This run uses the IHP SG13G2 PDK with a modified .lib file. The gates' delay, capacitance and power values were changed, so the results differ from those of the original IHP SG13G2. The other PDK files (.lef, .gds, wire RC) are unchanged.

## src/rtl/pong_renderer.sv

```systemverilog
// pong_renderer: two-stage pixel renderer with per-frame position latch,
// dashed centre net, fixed draw priority and a frame-counted score flash.
module pong_renderer #(
  parameter int         COORD_W       = 10,
  parameter int         BALL_SIZE     = 8,
  parameter int         PADDLE_W      = 8,
  parameter int         PADDLE_H      = 64,
  parameter int         NET_X         = 318,
  parameter int         NET_W         = 4,
  parameter int         NET_DASH_LOG2 = 4,
  parameter int         FLASH_FRAMES  = 30,
  parameter logic [7:0] BG_RGB        = 8'h00,
  parameter logic [7:0] FLASH_RGB     = 8'hE0,
  parameter logic [7:0] BALL_RGB      = 8'hFF,
  parameter logic [7:0] P1_RGB        = 8'h1C,
  parameter logic [7:0] P2_RGB        = 8'h03,
  parameter logic [7:0] NET_RGB       = 8'h92
) (
  input  logic               clk,
  input  logic               rst_n,
  input  logic               pix_en,
  input  logic               video_on,
  input  logic               frame_start,
  input  logic [COORD_W-1:0] xpixel,
  input  logic [COORD_W-1:0] ypixel,
  input  logic [COORD_W-1:0] ball_x,
  input  logic [COORD_W-1:0] ball_y,
  input  logic [COORD_W-1:0] paddle_one_x,
  input  logic [COORD_W-1:0] paddle_one_y,
  input  logic [COORD_W-1:0] paddle_two_x,
  input  logic [COORD_W-1:0] paddle_two_y,
  input  logic               flash_req,
  output logic [2:0]         red,
  output logic [2:0]         green,
  output logic [1:0]         blue,
  output logic               video_on_q,
  output logic               flashing
);
  localparam int W1 = COORD_W + 1;

  logic [COORD_W-1:0] bx_q, by_q, p1x_q, p1y_q, p2x_q, p2y_q;
  logic [COORD_W-1:0] bx, by, p1x, p1y, p2x, p2y;
  logic               latch;
  logic               ball_h_d, p1_h_d, p2_h_d, net_h_d;
  logic               ball_h_q, p1_h_q, p2_h_q, net_h_q, vid1_q;
  logic [7:0]         rgb_d, rgb_q, cnt_d, cnt_q;

  // Span end computed one bit wider so objects near the top coordinate never wrap.
  function automatic logic in_span(input logic [COORD_W-1:0] p, input logic [COORD_W-1:0] o,
                                   input int sz);
    return (p >= o) && ({1'b0, p} < ({1'b0, o} + W1'(sz)));
  endfunction

  assign latch = pix_en && frame_start;
  assign bx    = latch ? ball_x       : bx_q;
  assign by    = latch ? ball_y       : by_q;
  assign p1x   = latch ? paddle_one_x : p1x_q;
  assign p1y   = latch ? paddle_one_y : p1y_q;
  assign p2x   = latch ? paddle_two_x : p2x_q;
  assign p2y   = latch ? paddle_two_y : p2y_q;

  always_comb begin
    ball_h_d = in_span(xpixel, bx, BALL_SIZE) && in_span(ypixel, by, BALL_SIZE);
    p1_h_d   = in_span(xpixel, p1x, PADDLE_W) && in_span(ypixel, p1y, PADDLE_H);
    p2_h_d   = in_span(xpixel, p2x, PADDLE_W) && in_span(ypixel, p2y, PADDLE_H);
    net_h_d  = ({1'b0, xpixel} >= W1'(NET_X)) && ({1'b0, xpixel} < W1'(NET_X + NET_W)) &&
               !ypixel[NET_DASH_LOG2];
    rgb_d    = !vid1_q  ? 8'h00    :
               ball_h_q ? BALL_RGB :
               p1_h_q   ? P1_RGB   :
               p2_h_q   ? P2_RGB   :
               net_h_q  ? NET_RGB  :
               flashing ? FLASH_RGB : BG_RGB;
    cnt_d    = flash_req               ? 8'(FLASH_FRAMES) :
               (latch && cnt_q != '0)  ? cnt_q - 8'd1     : cnt_q;
  end

  always_ff @(posedge clk or negedge rst_n) begin
    if (!rst_n) begin
      bx_q       <= '0;
      by_q       <= '0;
      p1x_q      <= '0;
      p1y_q      <= '0;
      p2x_q      <= '0;
      p2y_q      <= '0;
      ball_h_q   <= 1'b0;
      p1_h_q     <= 1'b0;
      p2_h_q     <= 1'b0;
      net_h_q    <= 1'b0;
      vid1_q     <= 1'b0;
      rgb_q      <= '0;
      video_on_q <= 1'b0;
      cnt_q      <= '0;
      flashing   <= 1'b0;
    end else begin
      if (latch) begin
        bx_q  <= ball_x;
        by_q  <= ball_y;
        p1x_q <= paddle_one_x;
        p1y_q <= paddle_one_y;
        p2x_q <= paddle_two_x;
        p2y_q <= paddle_two_y;
      end
      if (pix_en) begin
        ball_h_q   <= ball_h_d;
        p1_h_q     <= p1_h_d;
        p2_h_q     <= p2_h_d;
        net_h_q    <= net_h_d;
        vid1_q     <= video_on;
        rgb_q      <= rgb_d;
        video_on_q <= vid1_q;
      end
      cnt_q    <= cnt_d;
      flashing <= cnt_d != '0;
    end
  end

  assign red   = rgb_q[7:5];
  assign green = rgb_q[4:2];
  assign blue  = rgb_q[1:0];
endmodule
```

## config.mk

```make
export PLATFORM = ihp-sg13g2
export DESIGN_NAME = pong_renderer
export DESIGN_NICKNAME = d
export VERILOG_FILES = /design/src/rtl/pong_renderer.sv
export SDC_FILE = /design/constraint.sdc
export NUM_CORES = 1
export LEC_CHECK = 0
export BUFFER_PORTS_ARGS = -buffer_cell sg13g2_buf_2
export CAP_MARGIN = 15
export CORE_ASPECT_RATIO = 0.75
export CORE_UTILIZATION = 56
export CTS_CLUSTER_DIAMETER = 120
export DETAILED_ROUTE_END_ITERATION = 6
export LIB_FILES = /design/modified/sg13g2_stdcell_typ_1p20V_25C.lib
export PLACE_DENSITY = 0.79
export SLEW_MARGIN = 0
export SYNTH_ARGS = -nofsm -noshare
export SYNTH_HDL_FRONTEND = slang
export SYNTH_SLANG_ARGS = --single-unit
```

## constraint.sdc

```tcl
create_clock -name clk -period 1.7 [get_ports clk]
set_input_delay 0.34 -clock clk [delete_from_list [all_inputs] [get_ports clk]]
set_output_delay 0.34 -clock clk [all_outputs]
set_load 0.01 [all_outputs]
```

## ihp-sg13g2_excerpts/config.mk

```make
# Excerpt of ihp-sg13g2/config.mk
# A value set with ?= is a default, which the design's own settings replace.
export DONT_USE_CELLS += \
sg13g2_lgcp_1 \
sg13g2_sighold \
sg13g2_slgcp_1 \
sg13g2_dfrbp_2
export MIN_ROUTING_LAYER    ?= Metal2
export MAX_ROUTING_LAYER    ?= Metal5
```

## ihp-sg13g2_excerpts/tech.lef

```lef
# Excerpt of ihp-sg13g2/lef/sg13g2_tech.lef
LAYER Metal1
  TYPE ROUTING ;
  DIRECTION HORIZONTAL ;
  PITCH 0.42 ;
  WIDTH 0.16 ;
END Metal1
LAYER Metal2
  TYPE ROUTING ;
  DIRECTION VERTICAL ;
  PITCH 0.48 ;
  WIDTH 0.20 ;
END Metal2
LAYER Metal3
  TYPE ROUTING ;
  DIRECTION HORIZONTAL ;
  PITCH 0.42 ;
  WIDTH 0.20 ;
END Metal3
LAYER Metal4
  TYPE ROUTING ;
  DIRECTION VERTICAL ;
  PITCH 0.48 ;
  WIDTH 0.20 ;
END Metal4
LAYER Metal5
  TYPE ROUTING ;
  DIRECTION HORIZONTAL ;
  PITCH 0.42 ;
  WIDTH 0.20 ;
END Metal5
# Excerpt of ihp-sg13g2/lef/sg13g2_stdcell.lef
SITE CoreSite
  CLASS CORE ;
  SIZE 0.48 BY 3.78 ;
END CoreSite
```

## ihp-sg13g2_excerpts/setRC.tcl

```tcl
# Excerpt of ihp-sg13g2/setRC.tcl
# kohm/um and pF/um, for estimates until the routed wires are extracted.
set_layer_rc -layer Metal2 -resistance 2.53519E-03 -capacitance 1.69121E-04
set_layer_rc -layer Metal3 -resistance 1.54329E-03 -capacitance 1.82832E-04
set_layer_rc -layer Metal4 -resistance 6.31424E-04 -capacitance 1.66454E-04
set_layer_rc -layer Metal5 -resistance 6.84051E-04 -capacitance 8.57431E-05
set_wire_rc -signal -resistance 2.07259E-03 -capacitance 1.73072E-04
set_wire_rc -clock -resistance 2.48603E-03 -capacitance 1.44812E-04
```

## ihp-sg13g2_excerpts/modified/cells.lib

```liberty
/* modified .lib (not the original values) */
/* Excerpt of the modified library that the flow read. It holds, for a selection of cell families,
   the type with the most total area after synthesis of the first run. It also covers part of the
   worst setup path after layout of the first run. Some of that path's arcs have their delay table,
   with only the index points near the path's slews and loads. Where several tables fit an arc's
   edges, the slowest sets its delay; tables that set no delay on this path are left out. The other
   tables are samples, cut to their first index points. Other cells, attributes and tables are
   omitted. */
/* /design/modified/sg13g2_stdcell_typ_1p20V_25C.lib (modified) */
library (sg13g2_stdcell_typ_1p20V_25C) {
  delay_model : table_lookup;
  capacitive_load_unit (1,pf);
  leakage_power_unit : "1pW";
  time_unit : "1ns";
  voltage_unit : "1V";
  nom_voltage : 1.2;
  power_lut_template (POWER_7x7ds1) {
    variable_1 : input_transition_time;
    variable_2 : total_output_net_capacitance;
  }
  lu_table_template (TIMING_DELAY_7x7ds1) {
    variable_1 : input_net_transition;
    variable_2 : total_output_net_capacitance;
  }
  power_lut_template (passive_POWER_7x1ds1) {
    variable_1 : input_transition_time;
  }
  cell (sg13g2_a21oi_1) {
    area : 9.072;
    cell_leakage_power : 53.8042;
    pin (Y) {
      direction : "output";
      function : "!((A1*A2)+B1)";
    }
    pin (A1) {
      direction : "input";
      capacitance : 0.00304406;
    }
    pin (A2) {
      direction : "input";
      capacitance : 0.00307998;
    }
    pin (B1) {
      direction : "input";
      capacitance : 0.00290707;
    }
  }
  cell (sg13g2_a221oi_1) {
    area : 14.5152;
    pin (Y) {
      direction : "output";
      function : "!((A1*A2)+(B1*B2)+C1)";
      timing () {
        related_pin : "A1";
        timing_sense : negative_unate;
        timing_type : combinational;
        when : "(A2 * B1 * !B2 * !C1)";
        cell_rise (TIMING_DELAY_7x7ds1) {
          index_1 ("0.0186, 0.0966");
          index_2 ("0.001, 0.0234");
          values ( \
            "0.0800925, 0.230513", \
            "0.101353, 0.25335" \
          );
        }
      }
    }
    pin (A1) {
      direction : "input";
      capacitance : 0.00299622;
    }
    pin (A2) {
      direction : "input";
      capacitance : 0.00303249;
    }
    pin (B1) {
      direction : "input";
      capacitance : 0.00295378;
    }
    pin (B2) {
      direction : "input";
      capacitance : 0.0030508;
    }
    pin (C1) {
      direction : "input";
      capacitance : 0.00288446;
    }
  }
  cell (sg13g2_and2_1) {
    area : 9.072;
    cell_leakage_power : 67.4289;
    pin (X) {
      direction : "output";
      function : "(A*B)";
    }
    pin (A) {
      direction : "input";
      capacitance : 0.00282224;
    }
    pin (B) {
      direction : "input";
      capacitance : 0.00281509;
    }
  }
  cell (sg13g2_and4_1) {
    area : 14.5152;
    pin (X) {
      direction : "output";
      function : "(A*B*C*D)";
      timing () {
        related_pin : "C";
        timing_sense : positive_unate;
        timing_type : combinational;
        cell_rise (TIMING_DELAY_7x7ds1) {
          index_1 ("0.0966, 0.174, 0.3294");
          index_2 ("0.001, 0.0234");
          values ( \
            "0.0934714, 0.141069", \
            "0.10577, 0.154021", \
            "0.125133, 0.175184" \
          );
        }
      }
    }
    pin (A) {
      direction : "input";
      capacitance : 0.00263044;
    }
    pin (B) {
      direction : "input";
      capacitance : 0.00277033;
    }
    pin (C) {
      direction : "input";
      capacitance : 0.00276522;
    }
    pin (D) {
      direction : "input";
      capacitance : 0.00277406;
    }
  }
  cell (sg13g2_buf_1) {
    area : 7.2576;
    cell_leakage_power : 49.6426;
    pin (X) {
      direction : "output";
      function : "A";
      timing () {
        related_pin : "A";
        timing_sense : positive_unate;
        timing_type : combinational;
        cell_rise (TIMING_DELAY_7x7ds1) {
          index_1 ("0.0186, 0.0966");
          index_2 ("0.0234, 0.039, 0.0648");
          values ( \
            "0.0714953, 0.0985124, 0.143108", \
            "0.0925214, 0.119582, 0.164108" \
          );
        }
      }
    }
    pin (A) {
      direction : "input";
      capacitance : 0.00303294;
    }
  }
  cell (sg13g2_dfrbpq_1) {
    area : 48.9888;
    cell_leakage_power : 403.308;
    pin (Q) {
      direction : "output";
      function : "IQ";
      timing () {
        related_pin : "CLK";
        timing_sense : non_unate;
        timing_type : rising_edge;
        cell_rise (TIMING_DELAY_7x7ds1) {
          index_1 ("0.0186, 0.0966");
          index_2 ("0.001, 0.0234");
          values ( \
            "0.0969134, 0.137365", \
            "0.120207, 0.161015" \
          );
        }
      }
    }
    pin (CLK) {
      direction : "input";
      capacitance : 0.0026035;
      internal_power () {
        rise_power (passive_POWER_7x1ds1) {
          index_1 ("0.0186, 0.0966");
          values ( \
            "0.0104945, 0.0101275" \
          );
        }
      }
    }
    pin (D) {
      direction : "input";
      capacitance : 0.00133444;
    }
    pin (RESET_B) {
      direction : "input";
      capacitance : 0.00478146;
    }
    ff (IQ,IQN) {
      clear : "RESET_B'";
      clocked_on : "CLK";
      next_state : "D";
    }
  }
  cell (sg13g2_inv_1) {
    area : 5.4432;
    cell_leakage_power : 61.7431;
    pin (Y) {
      direction : "output";
      function : "!(A)";
      timing () {
        related_pin : "A";
        timing_sense : negative_unate;
        timing_type : combinational;
        cell_rise (TIMING_DELAY_7x7ds1) {
          index_1 ("0.0186, 0.0966");
          index_2 ("0.001, 0.0234, 0.039");
          values ( \
            "0.0121332, 0.0500892, 0.0756008", \
            "0.0235017, 0.0751536, 0.101682" \
          );
        }
      }
    }
    pin (A) {
      direction : "input";
      capacitance : 0.0030395;
    }
  }
  cell (sg13g2_mux2_1) {
    area : 18.144;
    cell_leakage_power : 135.486;
    pin (X) {
      direction : "output";
      function : "(!S*A0)+(S*A1)";
      timing () {
        related_pin : "A0";
        timing_sense : positive_unate;
        timing_type : combinational;
        cell_rise (TIMING_DELAY_7x7ds1) {
          index_1 ("0.0186, 0.0966, 0.174");
          index_2 ("0.001, 0.0234, 0.039");
          values ( \
            "0.0458799, 0.0868911, 0.112669", \
            "0.0665036, 0.107708, 0.133542", \
            "0.0805379, 0.122261, 0.148178" \
          );
        }
      }
      internal_power () {
        related_pin : "S";
        rise_power (POWER_7x7ds1) {
          index_1 ("0.0186, 0.0966, 0.174");
          index_2 ("0.001, 0.0234");
          values ( \
            "0.00943984, 0.00983566", \
            "0.00934485, 0.0097206", \
            "0.0093124, 0.00961452" \
          );
        }
      }
    }
    pin (A0) {
      direction : "input";
      capacitance : 0.00291958;
    }
    pin (A1) {
      direction : "input";
      capacitance : 0.00302884;
    }
    pin (S) {
      direction : "input";
      capacitance : 0.00530283;
    }
  }
  cell (sg13g2_nand2_1) {
    area : 7.2576;
    cell_leakage_power : 37.373;
    pin (Y) {
      direction : "output";
      function : "!(A*B)";
    }
    pin (A) {
      direction : "input";
      capacitance : 0.00337654;
    }
    pin (B) {
      direction : "input";
      capacitance : 0.0034844;
    }
  }
  cell (sg13g2_nand4_1) {
    area : 10.8864;
    pin (Y) {
      direction : "output";
      function : "!(A*B*C*D)";
      timing () {
        related_pin : "B";
        timing_sense : negative_unate;
        timing_type : combinational;
        cell_fall (TIMING_DELAY_7x7ds1) {
          index_1 ("0.0186, 0.0966, 0.174");
          index_2 ("0.001, 0.0234, 0.039");
          values ( \
            "0.0519929, 0.181915, 0.271218", \
            "0.0708863, 0.205294, 0.295036", \
            "0.0843413, 0.227464, 0.317866" \
          );
        }
      }
    }
    pin (A) {
      direction : "input";
      capacitance : 0.00335911;
    }
    pin (B) {
      direction : "input";
      capacitance : 0.0035221;
    }
    pin (C) {
      direction : "input";
      capacitance : 0.00354401;
    }
    pin (D) {
      direction : "input";
      capacitance : 0.00350923;
    }
  }
  cell (sg13g2_nor2_1) {
    area : 7.2576;
    cell_leakage_power : 43.1202;
    pin (Y) {
      direction : "output";
      function : "!(A+B)";
      timing () {
        related_pin : "A";
        timing_sense : negative_unate;
        timing_type : combinational;
        cell_rise (TIMING_DELAY_7x7ds1) {
          index_1 ("0.0186, 0.0966");
          index_2 ("0.001, 0.0234");
          values ( \
            "0.0234908, 0.0968335", \
            "0.0367419, 0.114262" \
          );
        }
      }
    }
    pin (A) {
      direction : "input";
      capacitance : 0.00307109;
    }
    pin (B) {
      direction : "input";
      capacitance : 0.00294825;
    }
  }
  cell (sg13g2_o21ai_1) {
    area : 9.072;
    cell_leakage_power : 127.906;
    pin (Y) {
      direction : "output";
      function : "!((A1+A2)*B1)";
      timing () {
        related_pin : "B1";
        timing_sense : negative_unate;
        timing_type : combinational;
        when : "(!A1 * A2)";
        cell_rise (TIMING_DELAY_7x7ds1) {
          index_1 ("0.0186, 0.0966");
          index_2 ("0.0234, 0.039");
          values ( \
            "0.109056, 0.163959", \
            "0.154619, 0.210715" \
          );
        }
      }
      internal_power () {
        related_pin : "B1";
        rise_power (POWER_7x7ds1) {
          index_1 ("0.0186, 0.0966, 0.174");
          index_2 ("0.001, 0.0234, 0.039");
          values ( \
            "0.00289992, 0.00377931, 0.00376626", \
            "0.0026373, 0.00337515, 0.00344188", \
            "0.0028912, 0.00312745, 0.00336094" \
          );
        }
      }
    }
    pin (A1) {
      direction : "input";
      capacitance : 0.00367499;
    }
    pin (A2) {
      direction : "input";
      capacitance : 0.00364125;
    }
    pin (B1) {
      direction : "input";
      capacitance : 0.0034985;
    }
  }
  cell (sg13g2_or2_1) {
    area : 9.072;
    cell_leakage_power : 65.4901;
    pin (X) {
      direction : "output";
      function : "(A+B)";
      timing () {
        related_pin : "A";
        timing_sense : positive_unate;
        timing_type : combinational;
        cell_rise (TIMING_DELAY_7x7ds1) {
          index_1 ("0.0186, 0.0966, 0.174");
          index_2 ("0.001, 0.0234, 0.039");
          values ( \
            "0.0546757, 0.118671, 0.160801", \
            "0.0907245, 0.155227, 0.197409", \
            "0.113972, 0.179318, 0.22146" \
          );
        }
      }
    }
    pin (A) {
      direction : "input";
      capacitance : 0.00249344;
    }
    pin (B) {
      direction : "input";
      capacitance : 0.00232009;
    }
  }
  cell (sg13g2_xnor2_1) {
    area : 14.5152;
    cell_leakage_power : 91.5405;
    pin (Y) {
      direction : "output";
      function : "!(A^B)";
    }
    pin (A) {
      direction : "input";
      capacitance : 0.00702724;
    }
    pin (B) {
      direction : "input";
      capacitance : 0.00636039;
    }
  }
  cell (sg13g2_xor2_1) {
    area : 14.5152;
    pin (X) {
      direction : "output";
      function : "(A^B)";
      timing () {
        related_pin : "B";
        timing_sense : positive_unate;
        timing_type : combinational;
        when : "!A";
        cell_fall (TIMING_DELAY_7x7ds1) {
          index_1 ("0.174, 0.3294");
          index_2 ("0.001, 0.0234");
          values ( \
            "0.110749, 0.163807", \
            "0.135761, 0.191408" \
          );
        }
      }
    }
    pin (A) {
      direction : "input";
      capacitance : 0.00718159;
    }
    pin (B) {
      direction : "input";
      capacitance : 0.00641951;
    }
  }
}
```

Results with the modified .lib:
# Word level (Yosys, flattened, before mapping)
# Cells that the tools add are included.
# W data, S select, Z words.
# word_totals
ff_bits	83
inputBits	86
# classes
mux	14
n_reduce_logical	16
n_addsub	7
order_cmp	14
# op_table
cell	n
$lt A10 B11 Y1	6
$mux W8	8
$ge A10 B10 Y1	6
$mux W10	6
$add A10 B4 Y11 const B	4
$add A10 B7 Y11 const B	2
$reduce_bool A8 Y1	2
$logic_and A1 B1 Y1	13
$ge A10 B9 Y1 const B	1
$lt A10 B9 Y1 const B	1
$sub A8 B1 Y8 const B	1
$logic_not A1 Y1	1

# Logic depth before layout (Yosys ltp)
# Gate-level depths: netlist of the first run.
# logic_depth
word_depth	6
ltp_mapped	15

# Worst setup path before layout of the first run
# Ideal clock, no wire load.
# synth_path
path_type	input -> register
start	in frame_start
end	reg p1_h_q
t_required_ns	1.629
n_path_buf	2
stages	11
path_slack_ns	0.321
arrival_time_ns	1.308
setup_time_ns	0.071
path_cell_list	buf_8 > and2_2 > buf_8 > o21ai_1 > nand4_1 > xor2_1 > a22oi_1 > nand4_1 > a221oi_1 > and4_1 > a21o_1
# synth_between
elab_chain_cells	6
word_cells_on_any_way	12
cone_classes	add/sub (2); order compare (4); mux (2); reduce/logical (4)
# synth_lines
element	line_no	source
start, declared	23	input logic frame_start,
$logic_and A1 B1 Y1 *	54	assign latch = pix_en && frame_start;
$mux W10	-	
$add A10 B4 Y11 / $add A10 B7 Y11 (equally long branches)	51	return (p >= o) && ({1'b0, p} < ({1'b0, o} + W1'(sz)));
$lt A10 B11 Y1	51	
$logic_and A1 B1 Y1	51	
$logic_and A1 B1 Y1 *	64	p1_h_d = in_span(xpixel, p1x, PADDLE_W) && in_span(ypixel, p1y, PADDLE_H);
end signal, assigned	106	p1_h_q <= p1_h_d;
end, declared	45	logic ball_h_q, p1_h_q, p2_h_q, net_h_q, vid1_q;
# Mark *: on every way between the ends. The rest lies on a longest branch, timed or not.
# A chain may end at the register's enable or synchronous reset.

# Final worst setup path of the first run
# Ends and elaborated chain as after synthesis.

# The excerpt's cells in the synthesized netlist of the first run
# synth_cells_by_type
cell_type	n	total_area_um2
dfrbpq_1	81	3968.1
mux2_1	57	1034.2
o21ai_1	76	689.5
a21oi_1	58	526.2
nand2_1	66	479.0
a221oi_1	23	333.8
nor2_1	46	333.8
inv_1	51	277.6
and2_1	30	272.2
xnor2_1	17	246.8
buf_1	31	225.0
nand4_1	20	217.7
or2_1	14	127.0
xor2_1	4	58.1
and4_1	2	29.0
types not in the excerpt (15)	157	1697.4
total	733	10515.4

# Cell delays on the worst setup path of the routed design of the first run
# Loads are pin plus wire capacitance. Wire resistance can move a delay away from a plain table lookup.
# layout_path_start
path_type	input -> register
input_arrival_ns	0.3400
# layout_path_arcs
cell_type	pins	edge_in_out	wire_delay_in_ns	in_slew_ns	fanout	output_load_pF	arc_delay_ns	t_out_ns
buf_2	A to X	rise to rise	0.0001	0.0001	4	0.0172	0.0445	0.3846
buf_1	A to X	rise to rise	0.0002	0.0276	8	0.0389	0.1004	0.4851
nand4_1	D to Y	rise to fall	0.0007	0.1016	1	0.0044	0.1001	0.5860
o21ai_1	B1 to Y	fall to rise	0.0000	0.0640	5	0.0247	0.1398	0.7258
nand3_1	C to Y	rise to fall	0.0006	0.2813	5	0.0277	0.2251	0.9515
xor2_1	B to X	fall to fall	0.0004	0.1891	1	0.0048	0.1222	1.0741
a22oi_1	B1 to Y	fall to rise	0.0000	0.0630	2	0.0111	0.1014	1.1756
nand4_1	B to Y	rise to fall	0.0000	0.0977	1	0.0063	0.1028	1.2783
a221oi_1	A1 to Y	fall to rise	0.0001	0.0825	1	0.0050	0.1249	1.4033
and4_1	C to X	rise to rise	0.0000	0.0980	1	0.0040	0.1000	1.5034
a21o_1	A1 to X	rise to rise	0.0000	0.0241	1	0.0046	0.0709	1.5743
# layout_capture
arrival_time_ns	1.5743
t_required_ns	1.8273
path_slack_ns	0.2530

Results with the modified .lib:
==> reports/metrics.csv, run 1 <==
stage,metric,value,unit
run_status,status,"complete, but fails checks",
run_status,violations,fanout limit,
die,ios,96,
setup_path,cp_common_cell,nand4_1,
grt,grt_pass1_wl,38.48,mm
synth,yosysUniqueCellTypes,30,
grt,grt_usage,11.16,%
grt,grt_start_max_net_pins,17,
power_and_ir_drop,p_leak,293.9,nW
setup_path,critical-path-top-delay-family,simple AND/OR/NAND/NOR gates,
finish,drive_gt1_share,13.84,%
route,wire_per_inst,28.29,um
clock_tree,cts_root_buf,buf_8,
timing,max_freq,691.1,MHz
power_and_ir_drop,p_total,6.746,mW
synth,synth_comb_area_leader,simple AND/OR/NAND/NOR gates,
grt,busiest_layer,Metal2,
timing,setup_viol,0,
finish,nNetsFinal,947,
route,firstDrtPassIters,6,
timing,rsz0062_at_grt,no,
min_path,hold_path.class,flip-flop to flip-flop,
grt,antenna_found_initial,0,
setup_path,slowest_stage,nand3_1,
setup_path,required,1.83,ns
setup_path,path_cells,buf_2 -> buf_1 -> nand4_1 -> o21ai_1 -> nand3_1 -> xor2_1 -> a22oi_1 -> nand4_1 -> a221oi_1 -> and4_1 -> a21o_1,
timing,fin_crit_sh,85.12,%
synth,yosysWarningCount,1,
synth,synth_top_cell_area_share,37.74,%
die,core-area,18510,um2
synth,avgSynthCellArea,14.35,um2
clock_tree,cts_sinks,81,
synth,syn_nets,819,
die,rows,31,
synth,synth-xor-area-share,2.899,%
synth,ys_seq_area_share,37.74,%
timing,tns,0,ns
synth,synth-simple-area-share,24.19,%
timing,whs,0.1874,ns
timing,worstMarginPinSlew,0.2813,ns
grt,grt_overflow,0,
setup_path,slowest_delay,0.23,ns
setup_path,arrival,1.57,ns
grt,grt_util_metal2,26.95,%
grt,grtUsagemetal4,0.2957,%
setup_path,crit_fanout,8,
timing,layout_setup_ws,0.2530,ns
route,avgViaCountPerCell,6.760,
placement,io_buffer_count,95,
route,first_iter_violations,617,
clock_tree,cts_tree,done,
synth,syn_inst,733,
setup_path,crit_type,primary input to flip-flop,
grt,grt_pass1_vias,5810,
timing,fin_skew,0.005376,ns
clock_tree,clock_latency,0.20,ns
timing,slew_viol_final,0,
synth,synth-compound-area-share,18.56,%
synth,synth_mux_area_share,9.835,%
placement,finalWeightedCongestion,0.5238,
finish,area_growth,16.48,%
clock_tree,htreeDepth,4,
route,ant_nets,0,
synth,synthFlopType,dfrbpq_1,
synth,syn_area,10520,um2
clock_tree,path_clk_slew,0.02,ns
synth,ys_top_cells_by_count,"81 x dfrbpq_1, 76 x o21ai_1, 66 x nand2_1, 58 x a21oi_1, 57 x mux2_1",
route,vias,5908,
die,fp.dieW,193.2,um
die,num_tap_cells,0,
placement,place_ws,0.09769,ns
finish,antennaDiodeCount,0,
die,start_util,56.83,%
clock_tree,cts_buffers,17,
setup_path,crit_buf_inv,2,
setup_path,critPathLaunchType,primary input,
clock_tree,clockBufferDepth,2,
synth,ys_ff_latch,81,
power_and_ir_drop,peakVddDrop,6.049,mV
setup_path,endpoint_kind,flip-flop,
clock_tree,hold_buffers,0,
timing,slew-limit-headroom,88.78,%
synth,synth_most_common_cell,dfrbpq_1,
die,die_height,153.7,um
synth,synth.largest_area_cell,dfrbpq_1,
placement,place_hpwl,19.80,mm
route,wirelength,24.73,mm
clock_tree,cts_resized,0,
synth,synth_area_leaders,"dfrbpq_1 38%, mux2_1 9.8%, o21ai_1 6.6%",
power_and_ir_drop,p_per_area,550.7,nW/um2
clock_tree,cts_setup_buffers,0,
job,maxCapViolCount,0,
grt,grt_use_metal3,18.21,%
timing,drv_fanout,1,
route,drc_errors,0,
timing,period_needed,1.447,ns
timing,hold_violations,0,
die,die_area,29700,um2
## worst paths after layout
path,endpoint,startpoint,depth (start not counted),slack [ns]
max,p1_h_q,frame_start,11,0.25
max in group asynchronous,bx_q[5],rst_n,4,1.01
max reg2reg,p1_h_q,p1x_q[3],9,0.33
min reg2reg,cnt_q[7],cnt_q[7],2,0.19
min,cnt_q[7],cnt_q[7],2,0.19
min in group asynchronous,p1y_q[7],rst_n,1,0.29
## placed cells by master, fill, tap and decap left out, drive strengths merged
cell type and n:
buf 186, dfrbpq 81, o21ai 76, nand2 66, a21oi 58, mux2 57, inv 51, nor2 46
and2 31, nand3 28, a221oi 23, a22oi 23, nand4 20, nor2b 18, xnor2 17, nor3 16
and3 15, nand2b 14, or2 14, a21o 12, nor4 7, nand3b 4, xor2 4, or3 3
and4 2, or4 2
## logic make-up after synthesis
kind of cell,after synthesis
compound gates,192
xor+xnor,21
buf+inv,96
flops,81
mux,57
simple gates,286
## tightest hold or removal path: stages, from the launching register on
cell,delay (ns)
dfrbpq_1,0.11
nand2b_1,0.04
a21oi_1,0.02
## power breakdown
group | total, mW | switching, mW | internal (mW)
logic | 1.27 | 0.675 | 0.592
registers | 2.75 | 0.0733 | 2.67
clock network | 2.73 | 0.739 | 1.99
total | 6.75 | 1.49 | 5.26
## metal layers
metal / part of all wire, % / routed length (um)
Metal2: 49 / 12240
Metal4: 4.3 / 1058
Metal3: 46 / 11380
Metal5: 0.19 / 46
## through the flow
stage	area [um2]	cells	util, %
2_1_floorplan	10520	733	-
3_3_place_gp	11390	842	61.56
3_5_place_dp	11390	842	61.56
4_1_cts	12250	874	66.19
5_1_grt	12250	874	66.19
6_report	12250	874	66.19
## state kept, by name (all words and copies together) (netlist names)
name / count
p2x_q: 10
p2y_q: 10
by_q: 10
net_h_q: 1
ball_h_q: 1
p1_h_q: 1
rgb_q: 6
flashing: 1
p2_h_q: 1
p1y_q: 10
video_on_q: 1
bx_q: 10
vid1_q: 1
p1x_q: 10
cnt_q: 8
## area by class of cell
cell class,count,area [um2]
inverters,51,277.6
flip-flops and latches,81,3968
clock buffers,32,858.2
repair buffers,154,1310
multi-input cells,556,5835
fillers,948,6256
Note: power is estimated with default switching activity, not from simulation.
==> run 2: changes to the inputs <==
Settings changed: CORE_UTILIZATION 56 to 50, PLACE_DENSITY 0.79 to 0.72.
Results with the modified .lib:
==> reports/metrics.csv, run 2 (same netlist as run 1, synthesis figures left out) <==
stage,metric,value,unit
clock_tree,cts_setup_buffers,0,
setup_path,crit_fanout,8,
clock_tree,cts_buffers,17,
grt,grt_start_max_net_pins,17,
clock_tree,clock_latency,0.20,ns
clock_tree,hold_buffers,0,
grt,antenna_found_initial,0,
placement,finalWeightedCongestion,0.5083,
run_status,violations,fanout limit,
placement,place_hpwl,19.46,mm
setup_path,crit_path_start,pix_en,
placement,io_buffer_count,95,
finish,antennaDiodeCount,0,
setup_path,crit_type,primary input to flip-flop,
route,wl_metal3,11.33,mm
clock_tree,cts_tree,done,
power_and_ir_drop,comb_power_share,18.5,%
power_and_ir_drop,p_seq_share,40.7,%
finish,nNetsFinal,946,
die,start_util,52.05,%
finish,final_cells,873,
setup_path,critPathLaunchType,primary input,
clock_tree,cts_root_buf,buf_8,
timing,fin_skew,0.002498,ns
route,ant_nets,0,
die,ios,96,
power_and_ir_drop,peakVddDrop,10.49,mV
power_and_ir_drop,p_per_area,550.1,nW/um2
timing,max_freq,680.9,MHz
timing,setup_viol,0,
die,core-area,20210,um2
timing,slew-limit-headroom,89.32,%
route,wl_metal2,11.58,mm
power_and_ir_drop,pwr-share-clk,40.7,%
power_and_ir_drop,p_leak,360.5,nW
grt,grt_pass1_wl,38.34,mm
clock_tree,cts_sinks,81,
finish,final_area,12250,um2
setup_path,reg2reg_from,bx_q[3],
route,wirelength,24.28,mm
die,num_tap_cells,0,
route,avgViaCountPerCell,6.667,
setup_path,r2r-end,ball_h_q,
die,rows,32,
timing,rsz0062_at_grt,no,
power_and_ir_drop,p_switching,1.479,mW
setup_path,endpoint_kind,flip-flop,
setup_path,cp-endpoint,ball_h_q,
power_and_ir_drop,p_int,5.259,mW
die,die_area,32510,um2
route,firstDrtPassIters,5,
timing,slew_viol_final,0,
min_path,holdPathStages,1,
route,metal4_length,1.362,mm
finish,final_cell_mix,"97 x buf_2, 81 x dfrbpq_1, 76 x o21ai_1, 69 x buf_1, 66 x nand2_1",
timing,hold_violations,0,
finish,final_common_cell,buf_2,
timing,drv_fanout,1,
route,first_iter_violations,411,
die,fp.dieW,202.5,um
route,drc_errors,0,
grt,grt_usage,10.15,%
grt,grt_pass1_vias,5924,
route,vias,5820,
clock_tree,htreeDepth,4,
setup_path,arrival,1.58,ns
clock_tree,cts_resized,0,
setup_path,required,1.82,ns
timing,worstMarginPinSlew,0.2677,ns
finish,fin_util,60.62,%
finish,drive_gt1_share,13.40,%
timing,fin_crit_sh,86.39,%
placement,dp_cells,841,
placement,placed_area,11390,um2
timing,period_needed,1.469,ns
setup_path,ff2ff_path_depth,9,
power_and_ir_drop,p_sw_share,21.95,%
die,die_height,160.6,um
route,wire_per_inst,27.81,um
timing,tns,0,ns
run_status,status,"complete, but fails checks",
finish,fillers,1089,
clock_tree,clockBufferDepth,2,
min_path,hold_path.class,flip-flop to flip-flop,
finish,area_growth,16.48,%
setup_path,reg2reg_setup_slack,0.38,ns
job,maxCapViolCount,0,
grt,grt_overflow,0,
clock_tree,path_clk_slew,0.02,ns
==> run 2: how the worst min path moves through the flow <==
stage | endpoint | from | slack [ns]
5_1_grt | p1x_q[0] | p1x_q[0] | 0.19
2_1_floorplan | cnt_q[7] | cnt_q[7] | 0.17
6_report | p1y_q[0] | p1y_q[0] | 0.19
3_5_place_dp | cnt_q[7] | cnt_q[7] | 0.18
4_1_cts | cnt_q[7] | cnt_q[7] | 0.19
3_3_place_gp | cnt_q[7] | cnt_q[7] | 0.18
==> run 2: worst max-delay path, stage by stage <==
cell and delay, ns:
buf_2 0.06, buf_1 0.11, nand4_1 0.10, o21ai_1 0.11, nand3_1 0.22, o21ai_1 0.22
a21oi_1 0.08, a21o_1 0.08, a221oi_1 0.07, nand3_1 0.08, a221oi_1 0.10
==> run 2: layout make-up <==
cell class / instances / area, um2 / area share (%)
clock buffers: 32 / 858.2 / 7.006
inverters: 51 / 277.6 / 2.266
multi-input cells: 556 / 5835 / 47.64
flip-flops and latches: 81 / 3968 / 32.40
repair buffers: 153 / 1310 / 10.69
==> run 2: per-layer routing <==
metal / global-route usage (%) / part of all wire (%) / up-vias
Metal3: 17.01 / 47 / 234
Metal5: 0 / 0.029 / -
Metal2: 23.98 / 48 / 2670
Metal1: - / - / 2912
Metal4: 0.4279 / 5.6 / 4
==> run 2: stage by stage <==
| stage | setup WS [ns] | power, mW | hold slack (ns) |
|---|---|---|---|
| 3_3_place_gp | 0.1308 | 3.938 | 0.1784 |
| 5_1_grt | 0.1324 | 6.984 | 0.1924 |
| 2_1_floorplan | 0.3206 | 3.636 | 0.1698 |
| 6_report | 0.2314 | 6.738 | 0.1870 |
| 3_5_place_dp | 0.05996 | 3.978 | 0.1833 |
| 4_1_cts | 0.2485 | 6.749 | 0.1857 |
==> run 2: power by group through the flow <==
stage	logic [mW]	clock network, mW	registers, mW
2_1_floorplan	0.899	0	2.74
6_report	1.25	2.75	2.74
3_3_place_gp	1.19	0	2.75
3_5_place_dp	1.22	0	2.75
5_1_grt	1.36	2.86	2.76
4_1_cts	1.23	2.77	2.74
==> run 3: changes to the inputs <==
Settings changed: ABC_AREA from default to 1, CORE_ASPECT_RATIO 0.75 to default, CORE_UTILIZATION 50 to 38, PLACE_DENSITY 0.72 to 0.57.
Results with the modified .lib:
==> reports/metrics.csv, run 3 <==
stage,metric,value,unit
clock_tree,cts_setup_buffers,0,
placement,finalWeightedCongestion,0.4967,
setup_path,cp_common_cell,nor2_1,
route,wirelength,20.77,mm
timing,slew-limit-headroom,94.00,%
route,vias,5081,
timing,max_freq,888.9,MHz
synth,syn_inst,814,
synth,ys_ff_latch,81,
die,die_height,199.9,um
synth,yosysWarningCount,1,
timing,rsz0062_at_grt,no,
finish,drive_gt1_share,20.73,%
route,first_iter_violations,135,
setup_path,arrival,1.26,ns
grt,grt_pass1_vias,5397,
synth,syn_nets,900,
placement,io_buffer_count,95,
die,die_area,39960,um2
finish,antennaDiodeCount,0,
finish,nNetsFinal,1033,
run_status,status,"complete, but fails checks",
grt,grt_pass1_wl,33.16,mm
clock_tree,clock_latency,0.20,ns
grt,grt_overflow,0,
route,wire_per_inst,21.64,um
die,core-area,26760,um2
timing,fin_crit_sh,66.18,%
clock_tree,path_clk_slew,0.02,ns
clock_tree,cts_sinks,81,
grt,grt_start_max_net_pins,17,
setup_path,path_cells,buf_2 -> nand2_2 -> buf_2 -> buf_1 -> nor2b_1 -> nor2_1 -> nor2_2 -> nand2_2 -> inv_1 -> nor2_1 -> nor2_1 -> nor2_1 -> nor2_1 -> nor2b_1 -> nor2b_1 -> nor2b_1 -> nor2_1 -> nor2b_1 -> nand2_1 -> nor3_2 -> nor2b_2 -> inv_1,
synth,synth_area_leaders,"dfrbpq_1 38%, nor2_1 17%, nor2b_1 9.0%",
power_and_ir_drop,p_per_area,548.1,nW/um2
setup_path,ff2ff_path_depth,15,
finish,fillers,1741,
finish,final_common_cell,nor2_1,
min_path,holdPathStages,2,
finish,final_cell_mix,"240 x nor2_1, 109 x inv_1, 102 x nor2b_1, 98 x buf_2, 81 x dfrbpq_1",
die,num_tap_cells,0,
finish,area_growth,15.96,%
route,avgViaCountPerCell,5.293,
grt,grt_usage,7.185,%
setup_path,reg2reg_setup_slack,0.93,ns
synth,synth_top_cell_area_share,38.41,%
timing,hold_violations,0,
clock_tree,cts_root_buf,buf_8,
synth,syn_area,10330,um2
run_status,violations,fanout limit,
synth,ys_seq_area_share,38.41,%
synth,yosysUniqueCellTypes,30,
clock_tree,cts_resized,0,
route,ant_nets,0,
power_and_ir_drop,peakVddDrop,15.88,mV
min_path,holdPathEnd,cnt_q[7],
synth,synthFlopType,dfrbpq_1,
setup_path,r2r-end,ball_h_q,
timing,period_needed,1.125,ns
placement,place_hpwl,16.88,mm
timing,tns,0,ns
min_path,hold_path.class,flip-flop to flip-flop,
timing,drv_fanout,1,
synth,synth.largest_area_cell,dfrbpq_1,
setup_path,crit_type,primary input to flip-flop,
job,maxCapViolCount,0,
clock_tree,htreeDepth,4,
die,start_util,38.61,%
synth,synth_most_common_cell,nor2_1,
route,drc_errors,0,
grt,antenna_found_initial,0,
timing,slew_viol_final,0,
setup_path,reg2reg_from,bx_q[4],
setup_path,crit_fanout,7,
setup_path,endpoint_kind,flip-flop,
min_path,hp-start,cnt_q[7],
clock_tree,clockBufferDepth,2,
route,firstDrtPassIters,4,
placement,placed_area,11120,um2
die,ios,96,
setup_path,critPathLaunchType,primary input,
synth,avgSynthCellArea,12.69,um2
setup_path,slowest_stage,nand2_2,
timing,setup_viol,0,
timing,worstMarginPinSlew,0.1505,ns
setup_path,slowest_delay,0.11,ns
setup_path,required,1.83,ns
synth,ys_top_cells_by_count,"240 x nor2_1, 109 x inv_1, 102 x nor2b_1, 81 x dfrbpq_1, 42 x nand2_1",
power_and_ir_drop,p_leak,619.1,nW
finish,final_area,11980,um2
clock_tree,hold_buffers,0,
die,rows,43,
timing,fin_skew,0.003894,ns
clock_tree,cts_buffers,17,
die,fp.dieW,199.9,um
clock_tree,cts_tree,done,
==> run 3: cell count changes after synthesis, moves of 21 or more <==
cell and delta:
nand2_1 -24, a221oi_1 -22, nand3_1 -24, a21oi_1 -25, nor3_1 +24, o21ai_1 -75, nor2_2 +24, nor2b_1 +84
nor2_1 +194, inv_1 +58, and2_1 -21, mux2_1 -49, buf_1 -25
==> run 3: worst max-delay path by stage <==
| stage | endpoint | slack (ns) | startpoint |
|---|---|---|---|
| 2_1_floorplan | ball_h_q | 0.63 | frame_start |
| 3_3_place_gp | p2_h_q | 0.34 | frame_start |
| 3_5_place_dp | p2_h_q | 0.35 | frame_start |
| 4_1_cts | p2_h_q | 0.57 | frame_start |
| 5_1_grt | p2_h_q | 0.45 | frame_start |
| 6_report | p2_h_q | 0.57 | frame_start |
==> run 3: where the power goes <==
part           switching [mW]  internal, mW
Clock                   0.737          1.99
Combinational           0.570         0.567
Sequential             0.0457          2.66
==> run 3: layout make-up <==
type / instances / area (um2) / share of cell area (%)
clock buffers: 32 / 858.2 / 7.162
flip-flops and latches: 81 / 3968 / 33.12
inverters: 114 / 629.6 / 5.254
multi-input cells: 601 / 5383 / 44.93
repair buffers: 132 / 1143 / 9.540
==> run 3: kinds of logic after synthesis <==
kind of cell / Yosys count / share of synthesized area (%)
flip-flops: 81 / 38.41
XOR/XNOR: 1 / 0.1405
AO/OA/AOI/OAI: 83 / 8.823
AND/OR/NAND/NOR: 509 / 41.73
multiplexers: 8 / 1.405
buffers and inverters: 132 / 9.501
==> run 3: layer usage <==
metal,track usage [%],wire length [um]
Metal2,16.77,10730
Metal3,12.35,9733
Metal4,0,311
Metal5,0,0
==> run 3: worst max-delay path: cells and delay by family <==
kind / cells / cell delay, ns
AND/OR/NAND/NOR: 17 / 0.67
buffers and inverters: 5 / 0.25
==> run 3: through the flow <==
step	worst slack (ns)	util, %	total power, mW	std cells	hold slack [ns]
after CTS	0.5662	44.78	6.625	960	0.1659
final	0.5750	44.78	6.568	960	0.1651
after global routing	0.4500	44.78	6.836	960	0.1784
after detailed placement	0.3507	41.57	3.857	928	0.1623
after global placement	0.3404	41.57	3.854	928	0.1636
after floorplan	0.6322	-	3.572	814	0.1560
